**config.mk**
```make
export PLATFORM = asap7
export DESIGN_NAME = hazard_stall_ctrl_flat
export DESIGN_NICKNAME = d
export VERILOG_FILES = /design/src/rtl/hazard_stall_ctrl_if.sv /design/src/rtl/hazard_stall_ctrl.sv /design/src/flat_wrapper.sv
export SDC_FILE = /design/constraint.sdc
export NUM_CORES = 1
export LEC_CHECK = 0
export BUFFER_PORTS_ARGS = -buffer_cell BUFx2_ASAP7_75t_R
export CAP_MARGIN = 40
export CORE_UTILIZATION = 45
export CORNER = BC
export DETAILED_ROUTE_END_ITERATION = 6
export PLACE_DENSITY = 0.83
export SETUP_SLACK_MARGIN = 30.0
export SLEW_MARGIN = 20
export SYNTH_ARGS = -nofsm -noshare
export SYNTH_HDL_FRONTEND = slang
export SYNTH_SLANG_ARGS = --single-unit
```
**constraint.sdc**
```tcl
# times in ps, capacitances in fF
create_clock -name Clk -period 549 [get_ports Clk]
set_input_delay 164.7 -clock Clk [delete_from_list [all_inputs] [get_ports Clk]]
set_output_delay 164.7 -clock Clk [all_outputs]
set_load 0.5 [all_outputs]
```
**src/rtl/hazard_stall_ctrl_if.sv**
```systemverilog
// Hazard-control bundle between the ID stage and the stall/flush sequencer.
interface hazard_stall_ctrl_if #(
    parameter int unsigned PERF_W = 16
);
    localparam int unsigned REG_W = 5;

    logic             EXMemRead;
    logic [REG_W-1:0] EXrt;
    logic [REG_W-1:0] IDrs;
    logic [REG_W-1:0] IDrt;
    logic             IDUsesRt;
    logic             IDBranchTaken;
    logic             IDMulDiv;

    logic              PCWrite;
    logic              IFIDWrite;
    logic              IFIDFlush;
    logic              IDEXFlush;
    logic              MDStart;
    logic              MDBusy;
    logic [PERF_W-1:0] StallCycles;

    // Pipeline side: supplies hazard information, consumes control.
    modport master (
        output EXMemRead, EXrt, IDrs, IDrt, IDUsesRt, IDBranchTaken, IDMulDiv,
        input  PCWrite, IFIDWrite, IFIDFlush, IDEXFlush, MDStart, MDBusy, StallCycles
    );

    // Sequencer side.
    modport slave (
        input  EXMemRead, EXrt, IDrs, IDrt, IDUsesRt, IDBranchTaken, IDMulDiv,
        output PCWrite, IFIDWrite, IFIDFlush, IDEXFlush, MDStart, MDBusy, StallCycles
    );
endinterface

```
**src/rtl/hazard_stall_ctrl.sv**
```systemverilog
// Pipeline sequencer for the 5-stage core: load-use stalls, taken-branch
// flushes and multi-cycle mul/div freezing, plus a stall-cycle counter.
// Control outputs are combinational from state and ID/EX inputs so they act
// in the same cycle the hazard is seen.
module hazard_stall_ctrl #(
    parameter int unsigned MD_LATENCY = 4,
    parameter int unsigned CNT_W      = 3,
    parameter int unsigned PERF_W     = 16
) (
    input  logic              Clk,
    input  logic              Reset,
    hazard_stall_ctrl_if.slave hz
);
    typedef enum logic {
        RUN     = 1'b0,
        MD_BUSY = 1'b1
    } state_t;

    localparam logic [CNT_W-1:0] MD_LOAD = CNT_W'(MD_LATENCY - 1);

    state_t            state;
    state_t            state_nx;
    logic [CNT_W-1:0]  mdcnt;
    logic [CNT_W-1:0]  mdcnt_nx;
    logic [PERF_W-1:0] stall_cnt;
    logic              load_use;
    logic              pc_write;

    // Load in EX writes a register the ID instruction reads; $zero never counts.
    always_comb begin
        load_use = hz.EXMemRead && (hz.EXrt != 5'd0) &&
                   ((hz.EXrt == hz.IDrs) || (hz.IDUsesRt && (hz.EXrt == hz.IDrt)));
    end

    // Control outputs and next state; reset overrides everything.
    always_comb begin
        pc_write     = 1'b1;
        hz.IFIDWrite = 1'b1;
        hz.IFIDFlush = 1'b0;
        hz.IDEXFlush = 1'b0;
        hz.MDStart   = 1'b0;
        hz.MDBusy    = 1'b0;
        state_nx     = state;
        mdcnt_nx     = mdcnt;

        if (Reset) begin
            pc_write     = 1'b0;
            hz.IFIDWrite = 1'b0;
            hz.IFIDFlush = 1'b1;
            hz.IDEXFlush = 1'b1;
            state_nx     = RUN;
            mdcnt_nx     = '0;
        end else begin
            case (state)
                RUN: begin
                    if (load_use) begin
                        pc_write     = 1'b0;
                        hz.IFIDWrite = 1'b0;
                        hz.IDEXFlush = 1'b1;
                    end else if (hz.IDMulDiv) begin
                        hz.MDStart = 1'b1;
                        state_nx   = MD_BUSY;
                        mdcnt_nx   = MD_LOAD;
                    end else if (hz.IDBranchTaken) begin
                        hz.IFIDFlush = 1'b1;
                    end
                end
                MD_BUSY: begin
                    // Freeze fetch/decode; held ID instruction is re-evaluated in RUN.
                    hz.MDBusy    = 1'b1;
                    pc_write     = 1'b0;
                    hz.IFIDWrite = 1'b0;
                    hz.IDEXFlush = 1'b1;
                    if (mdcnt == '0) begin
                        state_nx = RUN;
                    end else begin
                        mdcnt_nx = mdcnt - CNT_W'(1);
                    end
                end
                default: begin
                    state_nx = RUN;
                    mdcnt_nx = '0;
                end
            endcase
        end
    end

    // State, countdown and saturating stall counter.
    always_ff @(posedge Clk) begin
        state <= state_nx;
        mdcnt <= mdcnt_nx;
        if (Reset) begin
            stall_cnt <= '0;
        end else if (!pc_write && (stall_cnt != '1)) begin
            stall_cnt <= stall_cnt + PERF_W'(1);
        end
    end

    assign hz.PCWrite     = pc_write;
    assign hz.StallCycles = stall_cnt;
endmodule

```
**src/flat_wrapper.sv**
```systemverilog
// flat-port wrapper written by rule: the top's interface ports become plain ports
module hazard_stall_ctrl_flat 
#(
    parameter int unsigned MD_LATENCY = 4,
    parameter int unsigned CNT_W      = 3,
    parameter int unsigned PERF_W     = 16
)
  (Clk, Reset, hz_EXMemRead, hz_EXrt, hz_IDrs, hz_IDrt, hz_IDUsesRt, hz_IDBranchTaken, hz_IDMulDiv, hz_PCWrite, hz_IFIDWrite, hz_IFIDFlush, hz_IDEXFlush, hz_MDStart, hz_MDBusy, hz_StallCycles);
  hazard_stall_ctrl_if #(.PERF_W(PERF_W)) hz_i ();
  input  logic Clk;
  input  logic Reset;
  input wire logic [$bits(hz_i.EXMemRead)-1:0] hz_EXMemRead;
  input wire logic [$bits(hz_i.EXrt)-1:0] hz_EXrt;
  input wire logic [$bits(hz_i.IDrs)-1:0] hz_IDrs;
  input wire logic [$bits(hz_i.IDrt)-1:0] hz_IDrt;
  input wire logic [$bits(hz_i.IDUsesRt)-1:0] hz_IDUsesRt;
  input wire logic [$bits(hz_i.IDBranchTaken)-1:0] hz_IDBranchTaken;
  input wire logic [$bits(hz_i.IDMulDiv)-1:0] hz_IDMulDiv;
  output wire logic [$bits(hz_i.PCWrite)-1:0] hz_PCWrite;
  output wire logic [$bits(hz_i.IFIDWrite)-1:0] hz_IFIDWrite;
  output wire logic [$bits(hz_i.IFIDFlush)-1:0] hz_IFIDFlush;
  output wire logic [$bits(hz_i.IDEXFlush)-1:0] hz_IDEXFlush;
  output wire logic [$bits(hz_i.MDStart)-1:0] hz_MDStart;
  output wire logic [$bits(hz_i.MDBusy)-1:0] hz_MDBusy;
  output wire logic [$bits(hz_i.StallCycles)-1:0] hz_StallCycles;
  assign hz_i.EXMemRead = hz_EXMemRead;
  assign hz_i.EXrt = hz_EXrt;
  assign hz_i.IDrs = hz_IDrs;
  assign hz_i.IDrt = hz_IDrt;
  assign hz_i.IDUsesRt = hz_IDUsesRt;
  assign hz_i.IDBranchTaken = hz_IDBranchTaken;
  assign hz_i.IDMulDiv = hz_IDMulDiv;
  assign hz_PCWrite = hz_i.PCWrite;
  assign hz_IFIDWrite = hz_i.IFIDWrite;
  assign hz_IFIDFlush = hz_i.IFIDFlush;
  assign hz_IDEXFlush = hz_i.IDEXFlush;
  assign hz_MDStart = hz_i.MDStart;
  assign hz_MDBusy = hz_i.MDBusy;
  assign hz_StallCycles = hz_i.StallCycles;
  hazard_stall_ctrl #(.MD_LATENCY(MD_LATENCY), .CNT_W(CNT_W), .PERF_W(PERF_W)) u_core (.Clk(Clk), .Reset(Reset), .hz(hz_i));
endmodule
```
==> impl_metrics.ini, run 1 <==
[status]
status = completed

[final_layout]
layout-drive-gt1-share = 0.4180
fill_cells = 221
area_growth_pct = 24.10
diodes = 0
fin_cells = 235
layout.nets = 211
design_area_um2 = 22.29

[clock_network]
cts_resized = 0
clk_latency_ps = 35
cts_setup_buffers = 0
clk_pin_slew_ps = 26
root_buffer = BUFx2
cts_max_level = 1
cts_made_buffers = 3
cts.sinks = 20
cts_tree = built
ctsLongestPathBuffers = 2
cts_hold_buf = 0

[setup_path]
path_cells = BUFx2 -> XOR2x2 -> OR5x1 -> OA31x2 -> OA21x2 -> AND2x2 -> INVx1 -> BUFx2
cp_max_fo = 5
crit_top_cell = BUFx2
path_buf_inv = 3
crit_path_start = hz_EXrt[2]
worst_setup_path_start_kind = input port
crit_type = input port to output port
reg2reg_from = u_core.hz.StallCycles[0]$_SDFFE_PP0P_
max_stage_delay_ps = 31
end_kind = output port
worstRegToRegCells = 7
arrival_ps = 315
cp-endpoint = hz_IDEXFlush
crit_cells = 8
slowest_stage = OR5x1
worstPathRequired_ps = 384
r2r_end = u_core.hz.StallCycles[14]$_SDFFE_PP0P_
cp_top_family = simple AND/OR/NAND/NOR gates
rrSetupSlack_ps = 308

[sta]
grt_setup_unrepaired = no
tns_ps = 0
fmax_ghz = 2.084
setup_viol = 0
fin_worst_skew_ps = 3.414
final.min_clock_period_ps = 479.9
report.final.slew_viol_count = 0
final.period_utilization = 0.8742
tightest_slew_ps = 61.73
hold_viol = 0
slew_headroom = 0.8071

[hold_path]
min_path_type = flip-flop to flip-flop

[synth]
synth.top_cells.by_area = DFFHQNx1, AND3x1, AO21x1
yosysWarnings = 1
yosysMostFrequentCell = INVx1
synth.distinct_cells = 29
syn_area_um2 = 17.96
yosysTopAreaCell = DFFHQNx1
ys_ff_latch = 20
synth.yosys.seq_area_share = 0.3247
netlist_instances = 148
async_reset_ff_frac = 0
synth_nets = 169
synthTopCellsByCount = INVx1, DFFHQNx1, AND3x1, AO21x1, NAND2x1
synth_flop_cell = DFFHQNx1
avgSynthCellArea_um2 = 0.1214
yosysTopAreaCellShare = 0.3247

[die]
coreArea_um2 = 38.90
dieArea_um2 = 69.17
start_util = 0.4618
dieHeight_um = 8.317
rows = 23
die_w_um = 8.317
io_pins = 43

[route]
antenna_left = 0
wl_um = 313
first_pass_iters = 2
drt_iter0_markers = 16
drcViolationCount = 0
num_vias = 1354
drt-wirelength-per-cell_um = 1.332
vias_per_cell = 5.762

[power]
peakVddDrop_uv = 1474
p_leak_nw = 13.88
power_density_nw_per_um2 = 5361
total_power_mw = 0.1195

[global_route]
grt.total_usage = 0.06241
grt_pass1_wl_um = 554
grt-ovfl-total = 0
grt_start_max_net_pins = 19
grt_pass1_vias = 1345

[place]
dp_hpwl_um = 265.7
placedCellCount = 231
dpl-instance-area_um2 = 21.96
place.port_buffers = 42
place_congestion = 0.5348

[run]
max_cap_viol_count = 0
cell usage in the layout, fill, tap and decap left out, drive strengths merged:
cell type,netlist,final
BUF,6,47
INV,26,26
DFFHQN,20,20
AO21,13,13
AND3,13,13
NAND2,9,9
AND2,8,8
OR3,6,6
XOR2,5,5
OA21,5,5
NOR2,5,5
OA211,5,5
XNOR2,4,4
OR5,3,3
OR4,3,3
AOI21,3,3
AOI211,3,3
OR2,2,2
OAI21,2,2
AND4,2,2
AO221,1,1
OA31,1,1
NOR3,1,1
AO32,1,1
AO31,1,1
how the worst min path moves through the flow:
| stage | start | end | slack [ps] | depth (start not counted) |
|---|---|---|---|---|
| 2_1_floorplan | u_core.hz.StallCycles[15]$_SDFFE_PP0P_ | u_core.hz.StallCycles[15]$_SDFFE_PP0P_ | 35 | 1 |
| 3_5_place_dp | u_core.hz.StallCycles[15]$_SDFFE_PP0P_ | u_core.hz.StallCycles[15]$_SDFFE_PP0P_ | 36 | 1 |
| 6_report | u_core.hz.StallCycles[15]$_SDFFE_PP0P_ | u_core.hz.StallCycles[15]$_SDFFE_PP0P_ | 38 | 1 |
| 3_3_place_gp | u_core.hz.StallCycles[15]$_SDFFE_PP0P_ | u_core.hz.StallCycles[15]$_SDFFE_PP0P_ | 36 | 1 |
| 4_1_cts | u_core.hz.StallCycles[15]$_SDFFE_PP0P_ | u_core.hz.StallCycles[15]$_SDFFE_PP0P_ | 38 | 1 |
| 5_1_grt | u_core.hz.StallCycles[15]$_SDFFE_PP0P_ | u_core.hz.StallCycles[15]$_SDFFE_PP0P_ | 40 | 1 |
flip-flops by register name, summed over array words and instances, names as in the netlist:
name	count
u_core.mdcnt	3
u_core.state	1
u_core.hz.StallCycles	16
cells by family (layout without fill, tap and decap cells):
| logic type | count (synthesis) | after routing | share of synthesized area |
|---|---|---|---|
| simple gates | 52 | 52 | 0.2735 |
| compound gates | 35 | 35 | 0.2256 |
| buf+inv | 32 | 73 | 0.09497 |
| flops | 20 | 20 | 0.3247 |
| xor+xnor | 9 | 9 | 0.08117 |
layout make-up:
type                    count  area [um2]  area share
repair buffers             43       3.208      0.1439
clock buffers               4      0.3353     0.01504
inverters                  26       1.152     0.05167
well taps                  46       1.341     0.06017
multi-input cells          96       10.42      0.4676
flip-flops and latches     20       5.832      0.2616
layer usage:
metal  wire length (um)  vias up  GRT usage  share of wire
M4                   37       16    0.04146           0.12
M6                    0        0          0              0
M2                  120      692     0.1161           0.38
M5                   13        0    0.02691          0.042
M3                  142       67     0.1226           0.45
M1                    -      579          -              -
M7                    0        -          0              0
stage by stage:
step	utilization	hold slack [ps]	worst slack [ps]
2_1_floorplan	-	35.25	94.75
3_3_place_gp	0.5607	36.38	70.00
3_5_place_dp	0.5645	36.39	68.86
4_1_cts	0.5731	37.69	68.75
5_1_grt	0.5731	40.35	64.20
6_report	0.5731	37.89	69.07
power breakdown:
| group | switching, mW | total, mW | leakage [nW] | internal [mW] |
|---|---|---|---|---|
| clock | 0.0173 | 0.0291 | 0.217 | 0.0118 |
| sequential | 0.00264 | 0.0603 | 3.27 | 0.0577 |
| combinational | 0.0143 | 0.0301 | 10.4 | 0.0157 |
| total | 0.0343 | 0.120 | 13.9 | 0.0852 |
Note: power is estimated with default switching activity, not from simulation.
==> run 2: changes to the inputs <==
==> constraint.sdc (replaced) <==
# times in ps, capacitances in fF
create_clock -name Clk -period 549 [get_ports Clk]
set_input_delay 164.7 -clock Clk [delete_from_list [all_inputs] [get_ports Clk]]
set_output_delay 164.7 -clock Clk [all_outputs]
set_load 1 [all_outputs]
==> impl_metrics.ini, run 2 (synthesis results as in run 1) <==
[setup_path]
worstPathRequired_ps = 384
worstRegToRegCells = 7
crit_type = input port to output port
crit_path_start = hz_EXrt[2]
path_cells = BUFx2 -> XOR2x2 -> OR5x1 -> OA31x2 -> OA21x2 -> AND2x2 -> INVx1 -> BUFx2
crit_top_cell = BUFx2
arrival_ps = 316
worst_setup_path_start_kind = input port
cp_max_fo = 5
r2r_end = u_core.hz.StallCycles[14]$_SDFFE_PP0P_
rrSetupSlack_ps = 306
reg2reg_from = u_core.hz.StallCycles[0]$_SDFFE_PP0P_
slowest_stage = OR5x1
cp-endpoint = hz_IDEXFlush
max_stage_delay_ps = 31
end_kind = output port

[clock_network]
clk_pin_slew_ps = 26
cts_setup_buffers = 0
cts_tree = built
cts_max_level = 1
ctsLongestPathBuffers = 2
cts_resized = 0
root_buffer = BUFx2
cts_hold_buf = 0
cts_made_buffers = 3
clk_latency_ps = 34
cts.sinks = 20

[route]
drt_iter0_markers = 17
drcViolationCount = 0
first_pass_iters = 2
m4_length_um = 37
num_vias = 1366
drt-wirelength-per-cell_um = 1.336
vias_per_cell = 5.813
antenna_left = 0
dr_wl_m3_um = 144
wl_m2_um = 119
wl_um = 314

[sta]
fin_worst_skew_ps = 2.583
report.final.slew_viol_count = 0
hold_viol = 0
final.period_utilization = 0.8760
tns_ps = 0
setup_viol = 0
slew_headroom = 0.8080
final.min_clock_period_ps = 480.9
tightest_slew_ps = 61.45
grt_setup_unrepaired = no
fmax_ghz = 2.079

[place]
dp_hpwl_um = 265.2
place.port_buffers = 42
place_congestion = 0.5351

[hold_path]
min_from = u_core.hz.StallCycles[15]$_SDFFE_PP0P_
min_path_type = flip-flop to flip-flop

[status]
status = completed

[final_layout]
layout.nets = 211
largest_reg_flops = 16
fill_cells = 224
most-common-layout-cells = BUFx2, INVx1, DFFHQNx1
fin_util = 0.5731
layout-drive-gt1-share = 0.4180
diodes = 0
area_growth_pct = 24.10
final_common_cell = BUFx2

[die]
die_w_um = 8.317
dieArea_um2 = 69.17
io_pins = 43
rows = 23
coreArea_um2 = 38.90
dieHeight_um = 8.317
start_util = 0.4618

[global_route]
grt_pass1_wl_um = 552
grt-ovfl-total = 0
grt_pass1_vias = 1343
grt_start_max_net_pins = 19
grt.total_usage = 0.06196

[power]
p_leak_nw = 13.88
power_density_nw_per_um2 = 5381
peakVddDrop_uv = 1451

[run]
max_cap_viol_count = 0
-- run 2: cell counts in the layout (fill, tap and decap cells not counted) --
No cell type changed its count.
-- run 2: layout make-up --
type	count	area, um2	area share
Multi-Input combinational cell	96	10.42	0.4676
Sequential cell	20	5.832	0.2616
Timing Repair Buffer	43	3.208	0.1439
Tap cell	46	1.341	0.06017
Inverter	26	1.152	0.05167
Clock buffer	4	0.3353	0.01504
-- run 2: worst min path at each step --
stage / slack, ps / endpoint / cells after the start
after floorplan: 35 / u_core.hz.StallCycles[15]$_SDFFE_PP0P_ / 1
after global placement: 36 / u_core.hz.StallCycles[15]$_SDFFE_PP0P_ / 1
after detailed placement: 37 / u_core.hz.StallCycles[15]$_SDFFE_PP0P_ / 1
after global routing: 39 / u_core.hz.StallCycles[15]$_SDFFE_PP0P_ / 1
final: 38 / u_core.hz.StallCycles[15]$_SDFFE_PP0P_ / 1
after CTS: 38 / u_core.hz.StallCycles[15]$_SDFFE_PP0P_ / 1
-- run 2: critical path: cells and delay by family --
kind	cells	cell delay, ps
XOR/XNOR	1	20
buffers and inverters	3	33
AND/OR/NAND/NOR	2	49
AO/OA/AOI/OAI	2	48
-- run 2: routing by layer --
layer / part of all wire / vias to the layer above / global-route usage
M7: 0 / - / 0
M2: 0.38 / 694 / 0.1202
M6: 0 / 0 / 0
M5: 0.041 / 0 / 0.02498
M4: 0.12 / 18 / 0.03963
M3: 0.46 / 76 / 0.1198
M1: - / 578 / -
-- run 2: report_power, final --
group / internal (mW) / total [mW] / leakage, nW / switching [mW]
logic: 0.0158 / 0.0305 / 10.4 / 0.0148
registers: 0.0577 / 0.0603 / 3.27 / 0.00263
clock network: 0.0118 / 0.0291 / 0.217 / 0.0173
-- run 2: per-stage QoR --
step | cell area [um2] | setup WS (ps) | hold WS (ps) | std cells | power (mW)
floorplan | 17.96 | 92.82 | 35.25 | 148 | 0.08568
global placement | 21.81 | 69.17 | 36.39 | 230 | 0.09211
detailed placement | 21.96 | 67.93 | 36.60 | 231 | 0.09320
CTS | 22.29 | 67.87 | 37.73 | 235 | 0.1205
global route | 22.29 | 63.16 | 39.27 | 235 | 0.1238
finish | 22.29 | 68.07 | 37.72 | 235 | 0.1200
==> run 3: changes to the inputs <==
Settings changed: BUFFER_PORTS_ARGS -buffer_cell BUFx2_ASAP7_75t_R to -buffer_cell BUFx4_ASAP7_75t_R.
==> impl_metrics.ini, run 3 (synthesis results as in run 1) <==
[route]
drt_iter0_markers = 48
drt-wirelength-per-cell_um = 1.455
dr_wl_m3_um = 167
m4_length_um = 47
vias_per_cell = 5.826
wl_um = 342
num_vias = 1369
first_pass_iters = 3
drcViolationCount = 0
wl_m2_um = 113
top_layer = M5
antenna_left = 0

[final_layout]
design_area_um2 = 23.47
most-common-layout-cells = BUFx4, INVx1, DFFHQNx1
layout-drive-gt1-share = 0.4180
layout.nets = 211
largest_reg_flops = 16
area_growth_pct = 30.68
final_common_cell = BUFx4
diodes = 0
fin_cells = 235

[setup_path]
arrival_ps = 324
path_buf_inv = 3
crit_type = input port to output port
crit_cells = 8
reg2reg_from = u_core.hz.StallCycles[0]$_SDFFE_PP0P_
worst_setup_path_start_kind = input port
cp_max_fo = 5
end_kind = output port
worstRegToRegCells = 7
max_stage_delay_ps = 32
path_cells = BUFx4 -> XOR2x2 -> OR5x1 -> OA31x2 -> OA21x2 -> AND2x2 -> INVx1 -> BUFx4
crit_path_start = hz_EXrt[2]
r2r_end = u_core.hz.StallCycles[7]$_SDFFE_PP0P_
cp-endpoint = hz_IDEXFlush
rrSetupSlack_ps = 306
worstPathRequired_ps = 384
cp_top_family = simple AND/OR/NAND/NOR gates
slowest_stage = OR5x1
crit_top_cell = BUFx4

[die]
coreArea_um2 = 38.90
dieArea_um2 = 69.17
io_pins = 43
rows = 23
start_util = 0.4618
die_w_um = 8.317
dieHeight_um = 8.317

[clock_network]
cts.sinks = 20
clk_pin_slew_ps = 26
cts_max_level = 1
cts_made_buffers = 3
root_buffer = BUFx2
cts_tree = built
cts_hold_buf = 0
clk_latency_ps = 35
ctsLongestPathBuffers = 2
cts_resized = 0
cts_setup_buffers = 0

[place]
place.port_buffers = 42
placedCellCount = 231
dp_hpwl_um = 293.4
dpl-instance-area_um2 = 23.18
place_congestion = 0.5104

[sta]
tightest_slew_ps = 66.10
setup_viol = 0
tns_ps = 0
final.period_utilization = 0.8901
fmax_ghz = 2.046
fin_worst_skew_ps = 3.253
report.final.slew_viol_count = 0
grt_setup_unrepaired = no
final.min_clock_period_ps = 488.7
slew_headroom = 0.7934
hold_viol = 0

[hold_path]
min_path_type = flip-flop to flip-flop

[global_route]
grt-ovfl-total = 0
grt_pass1_vias = 1384
grt_pass1_wl_um = 593
grt.total_usage = 0.06645
grt_start_max_net_pins = 19

[power]
p_leak_nw = 15.29
swShare = 0.2977
comb_power_share = 0.282
power_density_nw_per_um2 = 5180
p_int_mw = 0.08538
power_frac_seq = 0.497
power.share.clock = 0.221
switchingPower_mw = 0.03620
peakVddDrop_uv = 1636

[run]
max_cap_viol_count = 0

[status]
status = completed
[run 3: cell types whose count changed in the layout (fill, tap and decap cells not counted)]
cell    delta
INVx3      +1
BUFx4     +42
BUFx2     -42
BUFx4f     -1
[run 3: metal layers]
layer	vias up	GRT usage
M1	578	-
M7	-	0
M3	81	0.1354
M2	697	0.1246
M4	13	0.03780
M5	0	0.02755
M6	0	0
[run 3: power groups by stage]
stage / registers [mW] / logic [mW] / clock network, mW
finish: 0.0604 / 0.0343 / 0.0269
global route: 0.0606 / 0.0357 / 0.0283
CTS: 0.0604 / 0.0345 / 0.0273
detailed placement: 0.0626 / 0.0344 / 0
global placement: 0.0625 / 0.0328 / 0
floorplan: 0.0623 / 0.0234 / 0
[run 3: worst min path at each step]
| stage | slack (ps) | from | depth (start not counted) | endpoint |
|---|---|---|---|---|
| 3_5_place_dp | 37 | u_core.hz.StallCycles[15]$_SDFFE_PP0P_ | 1 | u_core.hz.StallCycles[15]$_SDFFE_PP0P_ |
| 4_1_cts | 37 | u_core.hz.StallCycles[15]$_SDFFE_PP0P_ | 1 | u_core.hz.StallCycles[15]$_SDFFE_PP0P_ |
| 3_3_place_gp | 36 | u_core.hz.StallCycles[15]$_SDFFE_PP0P_ | 1 | u_core.hz.StallCycles[15]$_SDFFE_PP0P_ |
| 6_report | 38 | u_core.hz.StallCycles[15]$_SDFFE_PP0P_ | 1 | u_core.hz.StallCycles[15]$_SDFFE_PP0P_ |
| 5_1_grt | 39 | u_core.hz.StallCycles[15]$_SDFFE_PP0P_ | 1 | u_core.hz.StallCycles[15]$_SDFFE_PP0P_ |
| 2_1_floorplan | 35 | u_core.hz.StallCycles[15]$_SDFFE_PP0P_ | 1 | u_core.hz.StallCycles[15]$_SDFFE_PP0P_ |
[run 3: metrics by stage]
step	hold WS, ps	setup WS (ps)	total power, mW	util
after detailed placement	36.52	60.36	0.09705	0.5960
after floorplan	35.25	92.82	0.08568	-
after CTS	37.50	60.43	0.1222	0.6034
after global placement	36.23	63.02	0.09525	0.5922
final	37.51	60.33	0.1216	0.6034
after global routing	39.27	57.31	0.1246	0.6034
[run 3: cell type report]
class | count | area, um2
fillers | 216 | 15.43
multi-input cells | 96 | 10.42
flip-flops and latches | 20 | 5.832
repair buffers | 43 | 4.432
well taps | 46 | 1.341
inverters | 26 | 1.152
clock buffers | 3 | 0.2187
clock inverters | 1 | 0.07290
